--- config.mk ---
export PLATFORM = asap7
export DESIGN_NAME = root_calc_controller
export DESIGN_NICKNAME = d
export VERILOG_FILES = /design/src/rtl/root_calc_pkg.sv /design/src/rtl/root_calc_controller_rx_strobe.sv /design/src/rtl/root_calc_controller.sv
export SDC_FILE = /design/constraint.sdc
export NUM_CORES = 1
export LEC_CHECK = 0
export ABC_AREA = 0
export BUFFER_PORTS_ARGS = -buffer_cell BUFx2_ASAP7_75t_R
export CORE_MARGIN = 1
export CORE_UTILIZATION = 63
export CORNER = WC
export DETAILED_ROUTE_END_ITERATION = 10
export GPL_ROUTABILITY_DRIVEN = 0
export PLACE_DENSITY_LB_ADDON = 0.15
export SLEW_MARGIN = 20
export SYNTH_ARGS = -nofsm -noshare
export SYNTH_HDL_FRONTEND = slang
export SYNTH_SLANG_ARGS = --single-unit
--- constraint.sdc ---
# times in ps, capacitances in fF
create_clock -name clk -period 860 [get_ports clk]
set_clock_uncertainty 5 [all_clocks]
set_input_delay 86 -clock clk [delete_from_list [all_inputs] [get_ports clk]]
set_output_delay 86 -clock clk [all_outputs]
set_load 2 [all_outputs]
--- src/rtl/root_calc_pkg.sv ---
// Shared definitions for the root-calculator frame controller.
// - state_e      : frame sequencer states
// - ERR_*        : error codes reported on err_code
// - DEFAULT_HEADER: frame start byte used when the top is not overridden
package root_calc_pkg;

  typedef enum logic [2:0] {
    StIdle,
    StRecv,
    StCheck,
    StStart,
    StWaitCore,
    StSend,
    StTxWait
  } state_e;

  localparam logic [1:0] ERR_RX_FRAMING = 2'b01;
  localparam logic [1:0] ERR_CHECKSUM   = 2'b10;
  localparam logic [1:0] ERR_TIMEOUT    = 2'b11;

  localparam logic [7:0] DEFAULT_HEADER = 8'hA5;

endpackage

--- src/rtl/root_calc_controller_rx_strobe.sv ---
// Registered edge detection on the UART receiver flags.
// Ports:
//   clk, rst_n  : clock, asynchronous active-low reset
//   rx_data     : receiver byte, valid while rx_ready is high
//   rx_ready    : receiver level flag, one rise per byte
//   rx_error    : receiver framing error level flag
//   byte_stb    : one-cycle pulse per rx_ready rise (suppressed by a coincident error rise)
//   err_stb     : one-cycle pulse per rx_error rise
//   byte_data   : byte captured on the rx_ready rise, held until the next one
module rx_strobe_gen (
  input  logic       clk,
  input  logic       rst_n,
  input  logic [7:0] rx_data,
  input  logic       rx_ready,
  input  logic       rx_error,
  output logic       byte_stb,
  output logic       err_stb,
  output logic [7:0] byte_data
);

  logic ready_q;
  logic error_q;
  logic ready_rise;
  logic error_rise;

  assign ready_rise = rx_ready & ~ready_q;
  assign error_rise = rx_error & ~error_q;

  always_ff @(posedge clk or negedge rst_n) begin
    if (!rst_n) begin
      ready_q   <= 1'b0;
      error_q   <= 1'b0;
      byte_stb  <= 1'b0;
      err_stb   <= 1'b0;
      byte_data <= 8'h00;
    end else begin
      ready_q  <= rx_ready;
      error_q  <= rx_error;
      err_stb  <= error_rise;
      // A byte arriving together with an error is untrustworthy: drop it.
      byte_stb <= ready_rise & ~error_rise;
      if (ready_rise) begin
        byte_data <= rx_data;
      end
    end
  end

endmodule

--- src/rtl/root_calc_controller.sv ---
// Frame sequencer between the UART receiver/transmitter and the root-calculator core.
// Parses HEADER, OPERAND_BYTES radicand bytes (MSB first) and an XOR checksum, starts the
// core, then streams RESULT_BYTES result bytes (MSB first) to the transmitter.
// Ports:
//   clk, rst_n          : clock, asynchronous active-low reset
//   rx_data/ready/error : UART receiver byte, level ready flag, level error flag
//   core_operand        : radicand, stable from core_start until core_done
//   core_start          : one-cycle start pulse to the core
//   core_done/result    : core completion pulse and root value (valid with core_done)
//   tx_data/start/busy  : transmitter byte, one-cycle send request, busy flag
//   busy                : high whenever the sequencer is not idle
//   err_valid/err_code  : one-cycle error pulse and sticky error code
module root_calc_controller
  import root_calc_pkg::*;
#(
  parameter int unsigned OPERAND_BYTES  = 4,
  parameter int unsigned RESULT_BYTES   = 2,
  parameter logic [7:0]  HEADER         = DEFAULT_HEADER,
  parameter int unsigned TIMEOUT_CYCLES = 520800
) (
  input  logic                         clk,
  input  logic                         rst_n,
  input  logic [7:0]                   rx_data,
  input  logic                         rx_ready,
  input  logic                         rx_error,
  output logic [8*OPERAND_BYTES-1:0]   core_operand,
  output logic                         core_start,
  input  logic                         core_done,
  input  logic [8*RESULT_BYTES-1:0]    core_result,
  output logic [7:0]                   tx_data,
  output logic                         tx_start,
  input  logic                         tx_busy,
  output logic                         busy,
  output logic                         err_valid,
  output logic [1:0]                   err_code
);

  localparam int unsigned OpW  = 8 * OPERAND_BYTES;
  localparam int unsigned ResW = 8 * RESULT_BYTES;
  localparam int unsigned CntW = $clog2(OPERAND_BYTES) + 1;
  localparam int unsigned IdxW = $clog2(RESULT_BYTES) + 1;
  localparam int unsigned TmrW = $clog2(TIMEOUT_CYCLES + 1);

  logic            byte_stb;
  logic            err_stb;
  logic [7:0]      byte_data;

  state_e          state_q;
  logic [7:0]      chk_q;
  logic [CntW-1:0] cnt_q;
  logic [TmrW-1:0] timer_q;
  logic [ResW-1:0] result_q;
  logic [IdxW-1:0] idx_q;
  logic            busy_seen_q;
  logic [7:0]      res_byte;

  rx_strobe_gen u_rx_strobe (
    .clk       (clk),
    .rst_n     (rst_n),
    .rx_data   (rx_data),
    .rx_ready  (rx_ready),
    .rx_error  (rx_error),
    .byte_stb  (byte_stb),
    .err_stb   (err_stb),
    .byte_data (byte_data)
  );

  // Result bytes go out MSB first: idx 0 is the top byte.
  always_comb begin
    res_byte = 8'(result_q >> (8 * (RESULT_BYTES - 1 - int'(idx_q))));
  end

  assign busy = (state_q != StIdle);

  // timer_q counts cycles since the last byte strobe. The FSM consumes a strobe one cycle
  // after it rises, so a freshly accepted byte reloads the timer with 1, not 0.
  always_ff @(posedge clk or negedge rst_n) begin
    if (!rst_n) begin
      state_q      <= StIdle;
      core_operand <= '0;
      chk_q        <= 8'h00;
      cnt_q        <= '0;
      timer_q      <= '0;
      result_q     <= '0;
      idx_q        <= '0;
      busy_seen_q  <= 1'b0;
      core_start   <= 1'b0;
      tx_data      <= 8'h00;
      tx_start     <= 1'b0;
      err_valid    <= 1'b0;
      err_code     <= 2'b00;
    end else begin
      core_start <= 1'b0;
      tx_start   <= 1'b0;
      err_valid  <= 1'b0;

      unique case (state_q)
        StIdle: begin
          if (byte_stb && (byte_data == HEADER)) begin
            state_q      <= StRecv;
            cnt_q        <= '0;
            chk_q        <= 8'h00;
            timer_q      <= TmrW'(1);
            core_operand <= '0;
          end
        end

        StRecv, StCheck: begin
          if (err_stb) begin
            err_valid <= 1'b1;
            err_code  <= ERR_RX_FRAMING;
            state_q   <= StIdle;
          end else if (byte_stb) begin
            timer_q <= TmrW'(1);
            if (state_q == StRecv) begin
              // HEADER values here are plain data; there is no resync.
              core_operand <= (core_operand << 8) | OpW'(byte_data);
              chk_q        <= chk_q ^ byte_data;
              cnt_q        <= cnt_q + 1'b1;
              if (cnt_q == CntW'(OPERAND_BYTES - 1)) begin
                state_q <= StCheck;
              end
            end else if (byte_data == chk_q) begin
              state_q <= StStart;
            end else begin
              err_valid <= 1'b1;
              err_code  <= ERR_CHECKSUM;
              state_q   <= StIdle;
            end
          end else if (timer_q >= TmrW'(TIMEOUT_CYCLES - 1)) begin
            err_valid <= 1'b1;
            err_code  <= ERR_TIMEOUT;
            state_q   <= StIdle;
          end else begin
            timer_q <= timer_q + 1'b1;
          end
        end

        StStart: begin
          core_start <= 1'b1;
          state_q    <= StWaitCore;
        end

        StWaitCore: begin
          if (core_done) begin
            result_q <= core_result;
            idx_q    <= '0;
            state_q  <= StSend;
          end
        end

        StSend: begin
          if (!tx_busy) begin
            tx_data     <= res_byte;
            tx_start    <= 1'b1;
            busy_seen_q <= 1'b0;
            state_q     <= StTxWait;
          end
        end

        StTxWait: begin
          // Byte is done only after busy has been seen high and then low again.
          if (!busy_seen_q) begin
            if (tx_busy) begin
              busy_seen_q <= 1'b1;
            end
          end else if (!tx_busy) begin
            busy_seen_q <= 1'b0;
            idx_q       <= idx_q + 1'b1;
            if (idx_q == IdxW'(RESULT_BYTES - 1)) begin
              state_q <= StIdle;
            end else begin
              state_q <= StSend;
            end
          end
        end

        default: state_q <= StIdle;
      endcase
    end
  end

endmodule
Yosys cells after proc, flatten, opt, wreduce, memory -nomap -nowiden
Index checks and enable logic that the tools add are counted.
{"block": "totals", "regBits": 109, "input_bits": 30}
{"block": "classes", "n_addsub": 4, "n_lt_le_gt_ge": 1, "eq_ne": 23, "n_shift": 1, "mux": 54, "n_bitwise": 9, "n_reduce_logical": 16}
{"cell": "two-way mux 32 bit", "n": 4}
{"cell": "two-way mux 19 bit", "n": 4}
{"cell": "one-hot mux 32 bit (2 select lines)", "n": 1}
{"cell": "two-way mux 3 bit", "n": 15}
{"cell": "one-hot mux 19 bit (2 select lines)", "n": 1}
{"cell": "two-way mux 8 bit", "n": 4}
{"cell": "bitwise OR 32 x 8 -> 32 bit", "n": 1}
{"cell": "right shift 16 x 32 -> 8 bit", "n": 1}
{"cell": "adder 19 x 1 -> 19 bit, second input constant", "n": 1}
{"cell": ">= comparator 19 bit, second input constant", "n": 1}
{"cell": "two-way mux 2 bit", "n": 9}
{"cell": "one-hot mux 3 bit (6 select lines)", "n": 1}
{"cell": "one-hot mux 8 bit (2 select lines)", "n": 1}
{"cell": "!= test 2 bit, second input constant", "n": 7}
{"cell": "AND reduction 4 bit", "n": 3}
{"cell": "two-way mux 1 bit", "n": 11}
{"cell": "== test 3 x 2 -> 1 bit, second input constant", "n": 3}
{"cell": "== test 3 bit, second input constant", "n": 3}
{"cell": "== test 8 bit", "n": 1}
{"cell": "== test 8 bit, second input constant", "n": 1}
{"cell": "bitwise XOR 8 bit", "n": 1}
{"cell": "AND reduction 7 bit", "n": 1}
{"cell": "!= test 3 bit, second input constant", "n": 2}
{"cell": "one-hot mux 3 bit (2 select lines)", "n": 1}
{"cell": "other kinds (20)", "n": 30}

Longest topological paths before layout
Gate-level depths: netlist of run 1.
{"block": "depth", "depth_word": 6, "ltp_mapped": 9, "depth_no_buf": 7}

Cells and area by module
From an unflattened synthesis of run 1, not the netlist that was laid out.
{"block": "unflattened", "hier_cells": 534, "hier_area_um2": 79.257}
{"mod": "root_calc_controller", "n_inst": 1, "cells_each": 491, "area_per_inst_um2": 72.127}
{"mod": "rx_strobe_gen", "n_inst": 1, "cells_each": 43, "area_per_inst_um2": 7.130}

Least setup slack after synthesis of run 1
Ideal clock, no wire load.
{"block": "synth_path", "kind": "reg-to-reg", "start": "register timer_q[0]", "end": "register timer_q[5]", "setup_ps": 33.0, "t_arrival_ps": 494.7, "path_slack_ps": 327.3, "path_stages_with_launch": 9, "n_path_buf": 2, "synth_period_minus_slack_ps": 532.7, "path_cell_list": "DFFASRHQNx1 > OR5x2 > OR5x1 > AOI21x1 > AO21x2 > BUFx6f > AO21x1 > AO32x1 > BUFx3"}
{"block": "synth_via", "elab_chain_len": 5, "elab_cells_between_ends": 8}
{"item": "start, declared", "line": "root_calc_controller.sv:51", "text": "logic [TmrW-1:0] timer_q;"}
{"item": "start signal, assigned", "line": "root_calc_controller.sv:103", "text": "timer_q <= TmrW'(1);"}
{"item": "start signal, assigned", "line": "root_calc_controller.sv:114", "text": "timer_q <= TmrW'(1);"}
{"item": "start signal, assigned", "line": "root_calc_controller.sv:135", "text": "timer_q <= timer_q + 1'b1;"}
{"item": "adder 19 x 1 -> 19 bit", "line": "root_calc_controller.sv:135"}
{"item": "two-way mux 19 bit", "line": "root_calc_controller.sv:130", "text": "end else if (timer_q >= TmrW'(TIMEOUT_CYCLES - 1)) begin"}
{"item": "two-way mux 19 bit", "line": "root_calc_controller.sv:113", "text": "end else if (byte_stb) begin"}
{"item": "two-way mux 19 bit", "line": "root_calc_controller.sv:109", "text": "if (err_stb) begin"}
{"item": "one-hot mux 19 bit (2 select lines)", "line": "root_calc_controller.sv:97", "text": "unique case (state_q)"}
Parallel ways exist; a longest one is shown, timed or not. The select of a mux whose other input is x is not followed.
A chain may end at the register's enable or synchronous reset.

Worst setup path in the final report of run 1
{"block": "layout_path", "start": "register state_q[1]", "end": "register core_operand[26]"}
{"block": "layout_via", "elab_chain_len": 4, "elab_cells_between_ends": 11}
{"item": "start, declared", "line": "root_calc_controller.sv:48", "text": "state_e state_q;"}
{"item": "start signal, assigned", "line": "root_calc_controller.sv:79", "text": "state_q <= StIdle;"}
{"item": "start signal, assigned", "line": "root_calc_controller.sv:100", "text": "state_q <= StRecv;"}
{"item": "start signal, assigned", "line": "root_calc_controller.sv:112", "text": "state_q <= StIdle;"}
{"item": "== test 3 x 1 -> 1 bit / == test 3 x 2 -> 1 bit (equally long branches)", "line": "root_calc_controller.sv:97, root_calc_controller.sv:115"}
{"item": "OR reduction 2 bit", "line": "root_calc_controller.sv:97"}
{"item": "!= test 2 x 1 -> 1 bit (no line), or another cell as far along"}
{"item": "AND reduction 5 bit (no line)"}
{"item": "end signal, assigned", "line": "root_calc_controller.sv:117", "text": "core_operand <= (core_operand << 8) | OpW'(byte_data);"}
{"item": "end, declared", "line": "root_calc_controller.sv:26", "text": "output logic [8*OPERAND_BYTES-1:0] core_operand,"}
Parallel ways exist; a longest one is shown, timed or not.

==> results of run 1 <==
## repair_timing
item,4_1_cts,5_1_grt
endpoints found under the hold margin,2,10
setup buffers,0,0
hold buffers,3,5
## flip-flops by register name (all words and copies together) (netlist names), 2 cells and up
register,cells
err_code,2
idx_q,2
u_rx_strobe.byte_data,8
chk_q,8
state_q,3
timer_q,19
core_operand,32
cnt_q,3
result_q,16
tx_data,8
## metrics by stage
step	instance area [sq um]	setup WS, ps
after floorplan	84.8	327
after global placement	90.4	211
after CTS	92.3	194
after detailed placement	90.4	197
final	93.3	190
after global routing	93.3	162
## Yosys cell counts (7+ instances only)
| library cell | instances |
|---|---|
| DFFASRHQNx1 | 109 |
| INVx1 | 87 |
| AO21x1 | 60 |
| AO22x1 | 31 |
| NAND2x1 | 28 |
| BUFx2 | 27 |
| OA21x2 | 26 |
| OR3x1 | 20 |
| NOR2x1 | 19 |
| AND3x1 | 18 |
| OAI21x1 | 14 |
| AND4x1 | 13 |
| AND2x2 | 10 |
| OA211x2 | 8 |
| XNOR2x2 | 8 |
| AOI21x1 | 7 |
## where the power goes
group	leakage, uW	switching [uW]	internal, uW	total, uW
sequential	0.225	27.0	129	156
combinational	0.607	86.2	78.4	165
clock	0.0272	36.7	24.0	60.7
## routing by layer
layer	vias to the layer above	share of wire, %	global-route usage, %
M4	55	11	2.80
M1	2081	-	-
M7	-	0	0
M2	3027	35	23.9
M6	0	0	0
M5	0	3.2	3.53
M3	394	51	21.0
## cell families after synthesis
logic type	count (synthesis)
compound gates	167
flops	109
simple gates	133
buf+inv	122
xor+xnor	9
other cells	1
## path summary, 6_finish.rpt
path / startpoint / endpoint / depth (start not counted)
min in group asynchronous: rst_n / timer_q[1] / 3
hold / removal: core_result[7] / result_q[7] / 2
hold reg to reg: core_operand[5] / core_operand[5] / 1
setup reg to reg: state_q[1] / core_operand[26] / 7
setup / recovery: state_q[1] / core_operand[26] / 7
max in group asynchronous: rst_n / core_operand[26] / 5
## layout make-up
type | count | area, sq um | area share (%)
Clock buffer | 13 | 1.41 | 1.52
Inverter | 88 | 3.86 | 4.14
Clock inverter | 2 | 0.219 | 0.234
Multi-Input combinational cell | 309 | 32.2 | 34.5
Sequential cell | 109 | 41.3 | 44.3
Tap cell | 82 | 2.39 | 2.56
Timing Repair Buffer | 90 | 7.10 | 7.61
Tie cell | 109 | 4.77 | 5.11
==> run metrics, run 1 <==
Detailed Place HPWL 1.06 mm; DRT iter0 DRCs 167; Layout area overhead 16.5%; max_slew headroom 28.5%; Max Fanout on Critical Path 24; die height 13.3 microns; CTS buffer count 9; ys flop type DFFASRHQNx1; largest net degree at the start of global routing 68; Pins Over Slew Limit 0; hold_ws 7.75 ps; num ports 76; Residual DRC 0; CTS tree built; commonest non-fill, non-tap cells in the layout DFFASRHQNx1 (109), TIEHIx1 (109), BUFx2 (88), INVx1 (87), AO21x1 (60); CP Data Required Time 926 ps; synth top area cells DFFASRHQNx1 (52%), AO21x1 (6.6%), AO22x1 (5.1%); WP data arrival 735 ps; Finished Layout Cells 802; final hold violations 0; crit path cell chain AND3x4, INVx2, OR4x1, OA31x2, AO221x1, BUFx2, AO22x1; final core utilization 75.0%; CP max stage cell DFFASRHQNx1; Critical Path Source Type flip-flop; fraction of registers with async set/reset 100%; Simple-Gate Fraction of Synth Area 15.5%; Compound-Gate Fraction of Synth Area 22.9%; Post-Syn Area 80.1 sq um; Cell Pwr Density 4090 nW/um^2; leakage power 0.859 uW; register area share after synthesis 51.6%; post-route ant nets 0; Placeable Area 124 sq um; library cells used by synthesis 39; H-tree levels 3; critical setup path kind reg2reg; FP Rows 41; xor and xnor area share after synthesis 1.80%; Yosys warnings 1; number of fill cells 659; Final period util 77.9%; starting density of the core 64.4%; drt via density 6.93; final wirelength 1.45 mm; clock root buffer BUFx4; outcome finished clean; # nets final 746; share of layout cells above drive strength 1 24.6%; post-synthesis adder-cell area fraction 0%; clk sinks 109; unrepaired setup endpoints after global routing no; first-pass GRT wire length 2.41 mm; Yosys top cell area share 51.6%; WL M3 743 microns; diode count 0; Clock Latency Late Sink 99 ps; DRT Pass-1 Iters 4; total power 382 uW; synthesized area per cell 0.148 sq um; largest family of logic cells by synthesized area compound AO/OA/AOI/OAI gates; Max-Cap Viols 0; Synth area leader DFFASRHQNx1; DP Cell Count 777; Reg clk slew, reported paths 43 ps; cell count after synthesis 541; Clock Path Buffers 2; worst hold path class in2reg; M4 routed wirelength 155 microns; Worst-Margin Slew 229 ps; # setup viols final 0; Peak VDD IR 2460 uV; M2 Wirelength 500 microns; die area 176 sq um; vias in the first global route 5,123; max frequency 1.49 GHz; GRT Util Overall 10.4%; grt ovf 0; Seq cells post-synth 109; endpoint class of the critical path flip-flop; Die X 13.3 microns; reg2reg setup slack 190 ps; Buf+Inv Stages, Crit Path 2; Max stage delay on crit path 161 ps; post-CTS sizing 0; Top delay family on crit path compound AO/OA/AOI/OAI gates; Via Count 5,557; setup_tns 0 ps; Port-buffer cells 75; drt wl/cell 1.80 microns; min Tclk post-route 670 ps
Note: power is estimated with default switching activity, not from simulation.
==> run 2, diff against run 1 <==
--- a/config.mk
+++ b/config.mk
@@ -8,7 +8,7 @@
 export ABC_AREA = 0
 export BUFFER_PORTS_ARGS = -buffer_cell BUFx2_ASAP7_75t_R
 export CORE_MARGIN = 1
-export CORE_UTILIZATION = 63
+export CORE_UTILIZATION = 59
 export CORNER = WC
 export DETAILED_ROUTE_END_ITERATION = 10
 export GPL_ROUTABILITY_DRIVEN = 0
==> constraint.sdc (replaced) <==
# times in ps, capacitances in fF
create_clock -name clk -period 680 [get_ports clk]
set_clock_uncertainty 5 [all_clocks]
set_input_delay 68 -clock clk [delete_from_list [all_inputs] [get_ports clk]]
set_output_delay 68 -clock clk [all_outputs]
set_load 2 [all_outputs]
==> run 2 against run 1 <==
Utilization down 3.1 points. Cell count rose by 3.2%. Combinational power up 31%. Worst hold slack is essentially flat. Sequential share of layout area is 0.65 points lower. Highest routed layer unchanged.
==> run metrics, run 2 (synthesized netlist as in run 1, its figures left out) <==
Comb power frac 44.4% (+1.1 points); post-route ant nets 0 (unchanged); min Tclk post-route 594 ps (-75.2 ps); largest net degree at the start of global routing 58 (-15%); worst hold path class in2reg; # nets final 769 (+3.1%); # setup viols final 0 (unchanged); Die X 13.7 microns (+2.8%); WP data arrival 687 ps (-48 ps); Residual DRC 0 (unchanged); WL M3 715 microns (-3.8%); Clock Latency Late Sink 103 ps (+4 ps); Cell Pwr Density 5140 nW/um^2 (+26%); Largest Register core_operand; Final period util 87.4% (+9.6 points); number of fill cells 683 (+3.6%); Max Fanout on Critical Path 26 (+8.3%); final hold violations 0 (unchanged); clk sinks 109 (unchanged); die area 186 sq um (+5.7%); Critical Path Source Type flip-flop; first-pass GRT wire length 2.38 mm (-1.4%); unrepaired setup endpoints after global routing no; grt ovf 0 (unchanged); Clock Path Buffers 2 (unchanged); most common cell after layout, fill and taps aside BUFx2; Worst-Margin Slew 232 ps (+3.28 ps); starting density of the core 60.8% (-3.6 points); vias in the first global route 5,108 (-0.29%); FP Rows 42 (+2.4%); post-CTS sizing 0 (unchanged); Port-buffer cells 75 (unchanged); max_slew headroom 27.5% (-1.0 points); share of layout cells above drive strength 1 27.0% (+2.4 points); clock root buffer BUFx4; Layout area overhead 18.2%; endpoint class of the critical path flip-flop; Reg clk slew, reported paths 49 ps (+6 ps); drt via density 6.88 (-0.65%); Via Count 5,700 (+2.6%); CTS buffer count 9 (unchanged); Pins Over Slew Limit 0 (unchanged); diode count 0 (unchanged); critical setup path kind reg2reg; num ports 76 (unchanged); GRT Util Overall 9.91% (-0.45 points); Detailed Place HPWL 1.04 mm (-1.8%); CTS tree built; max frequency 1.68 GHz (+13%); setup_tns 0 ps (unchanged); Psw 194 uW (+29%); H-tree levels 3 (unchanged); DRT Pass-1 Iters 4 (unchanged); Cell Int Power 292 uW (+26%); die height 13.7 microns (+2.8%); final wirelength 1.45 mm (+0.41%); CP max stage cell DFFASRHQNx1; Placeable Area 132 sq um (+5.9%); leakage power 0.873 uW (+1.6%); CP Data Required Time 772 ps (-153 ps); drt wl/cell 1.75 microns (-2.7%); Buf+Inv Stages, Crit Path 2 (unchanged); Sw Ratio 39.8% (+0.57 points); M2 Wirelength 543 microns (+8.6%); hold_ws 7.76 ps (+0.00965 ps); outcome finished clean; share of power burned in registers 39.6% (-1.2 points); total power 487 uW (+27%); commonest non-fill, non-tap cells in the layout BUFx2 (111), DFFASRHQNx1 (109), TIEHIx1 (109), INVx1 (87), AO21x1 (60); max reg flops 32 (unchanged); crit-path most repeated cell AO21x1; Top delay family on crit path compound AO/OA/AOI/OAI gates; M4 routed wirelength 153 microns (-1.3%); crit path cell chain BUFx2, NOR2x1, OR4x1, OA31x2, AO221x1, BUFx6f, AO21x1, AO21x1; biggest regs core_operand: 32 flops, timer_q: 19 flops, result_q: 16 flops; Max-Cap Viols 0 (unchanged); Clk pwr share 16.0% (about the same); Max stage delay on crit path 120 ps (-41 ps); DRT iter0 DRCs 132 (-21%); Peak VDD IR 2080 uV (-15%)
==> run 2: cell types whose count changed in the layout (fill, tap and decap cells not counted), sizes merged <==
cell,previous run,this run
BUF,103,124
INV,90,93
==> run 2: stage by stage <==
step | setup WS (ps) | instance area, sq um | utilization (%) | cells
after floorplan | 147 | 84.8 | - | 649
after global placement | 109 | 90.9 | 69.0 | 783
after detailed placement | 96.4 | 90.9 | 69.0 | 783
after CTS | 92.6 | 94.0 | 71.4 | 819
after global routing | 70.8 | 94.7 | 71.9 | 828
final | 85.6 | 94.7 | 71.9 | 828
==> run 2: area by class of cell <==
class	instances	area (sq um)	share of cell area, %
Tap cell	84	2.45	2.59
Timing Repair Buffer	113	8.38	8.85
Clock inverter	5	0.525	0.554
Sequential cell	109	41.3	43.6
Multi-Input combinational cell	309	32.2	34.0
Inverter	88	3.86	4.08
Clock buffer	11	1.17	1.23
Tie cell	109	4.77	5.04
==> run 2: path summary, 6_finish.rpt <==
path	to	slack [ps]	startpoint	cells after the start
setup / recovery	cnt_q[1]	86	state_q[1]	8
max in group asynchronous	chk_q[2]	449	rst_n	3
hold reg to reg	core_operand[7]	79	core_operand[7]	1
hold / removal	u_rx_strobe.error_q	8	rx_error	3
min in group asynchronous	tx_data[6]	16	rst_n	2
setup reg to reg	cnt_q[1]	86	state_q[1]	8
==> run 2: repair_timing <==
action	in CTS	in global routing
endpoints found under the hold margin	34	9
hold buffers	20	9
setup buffers	0	0
==> run 2: power by group through the flow <==
stage	combinational [uW]	clock, uW	sequential [uW]
detailed placement	212	0	196
floorplan	185	0	190
global route	227	82.9	195
global placement	209	0	196
finish	216	78.0	193
CTS	215	78.7	193
==> run 2: layer usage <==
layer	global-route usage, %	up-vias	share of wire, %
M1	-	2128	-
M3	19.3	355	49
M6	0	0	0
M7	0	-	0
M5	2.63	0	2.8
M2	23.5	3162	37
M4	3.43	55	11
==> run 2: worst min-delay path: cells and delay by family <==
kind,cells,cell delay [ps]
buffers and inverters,3,77
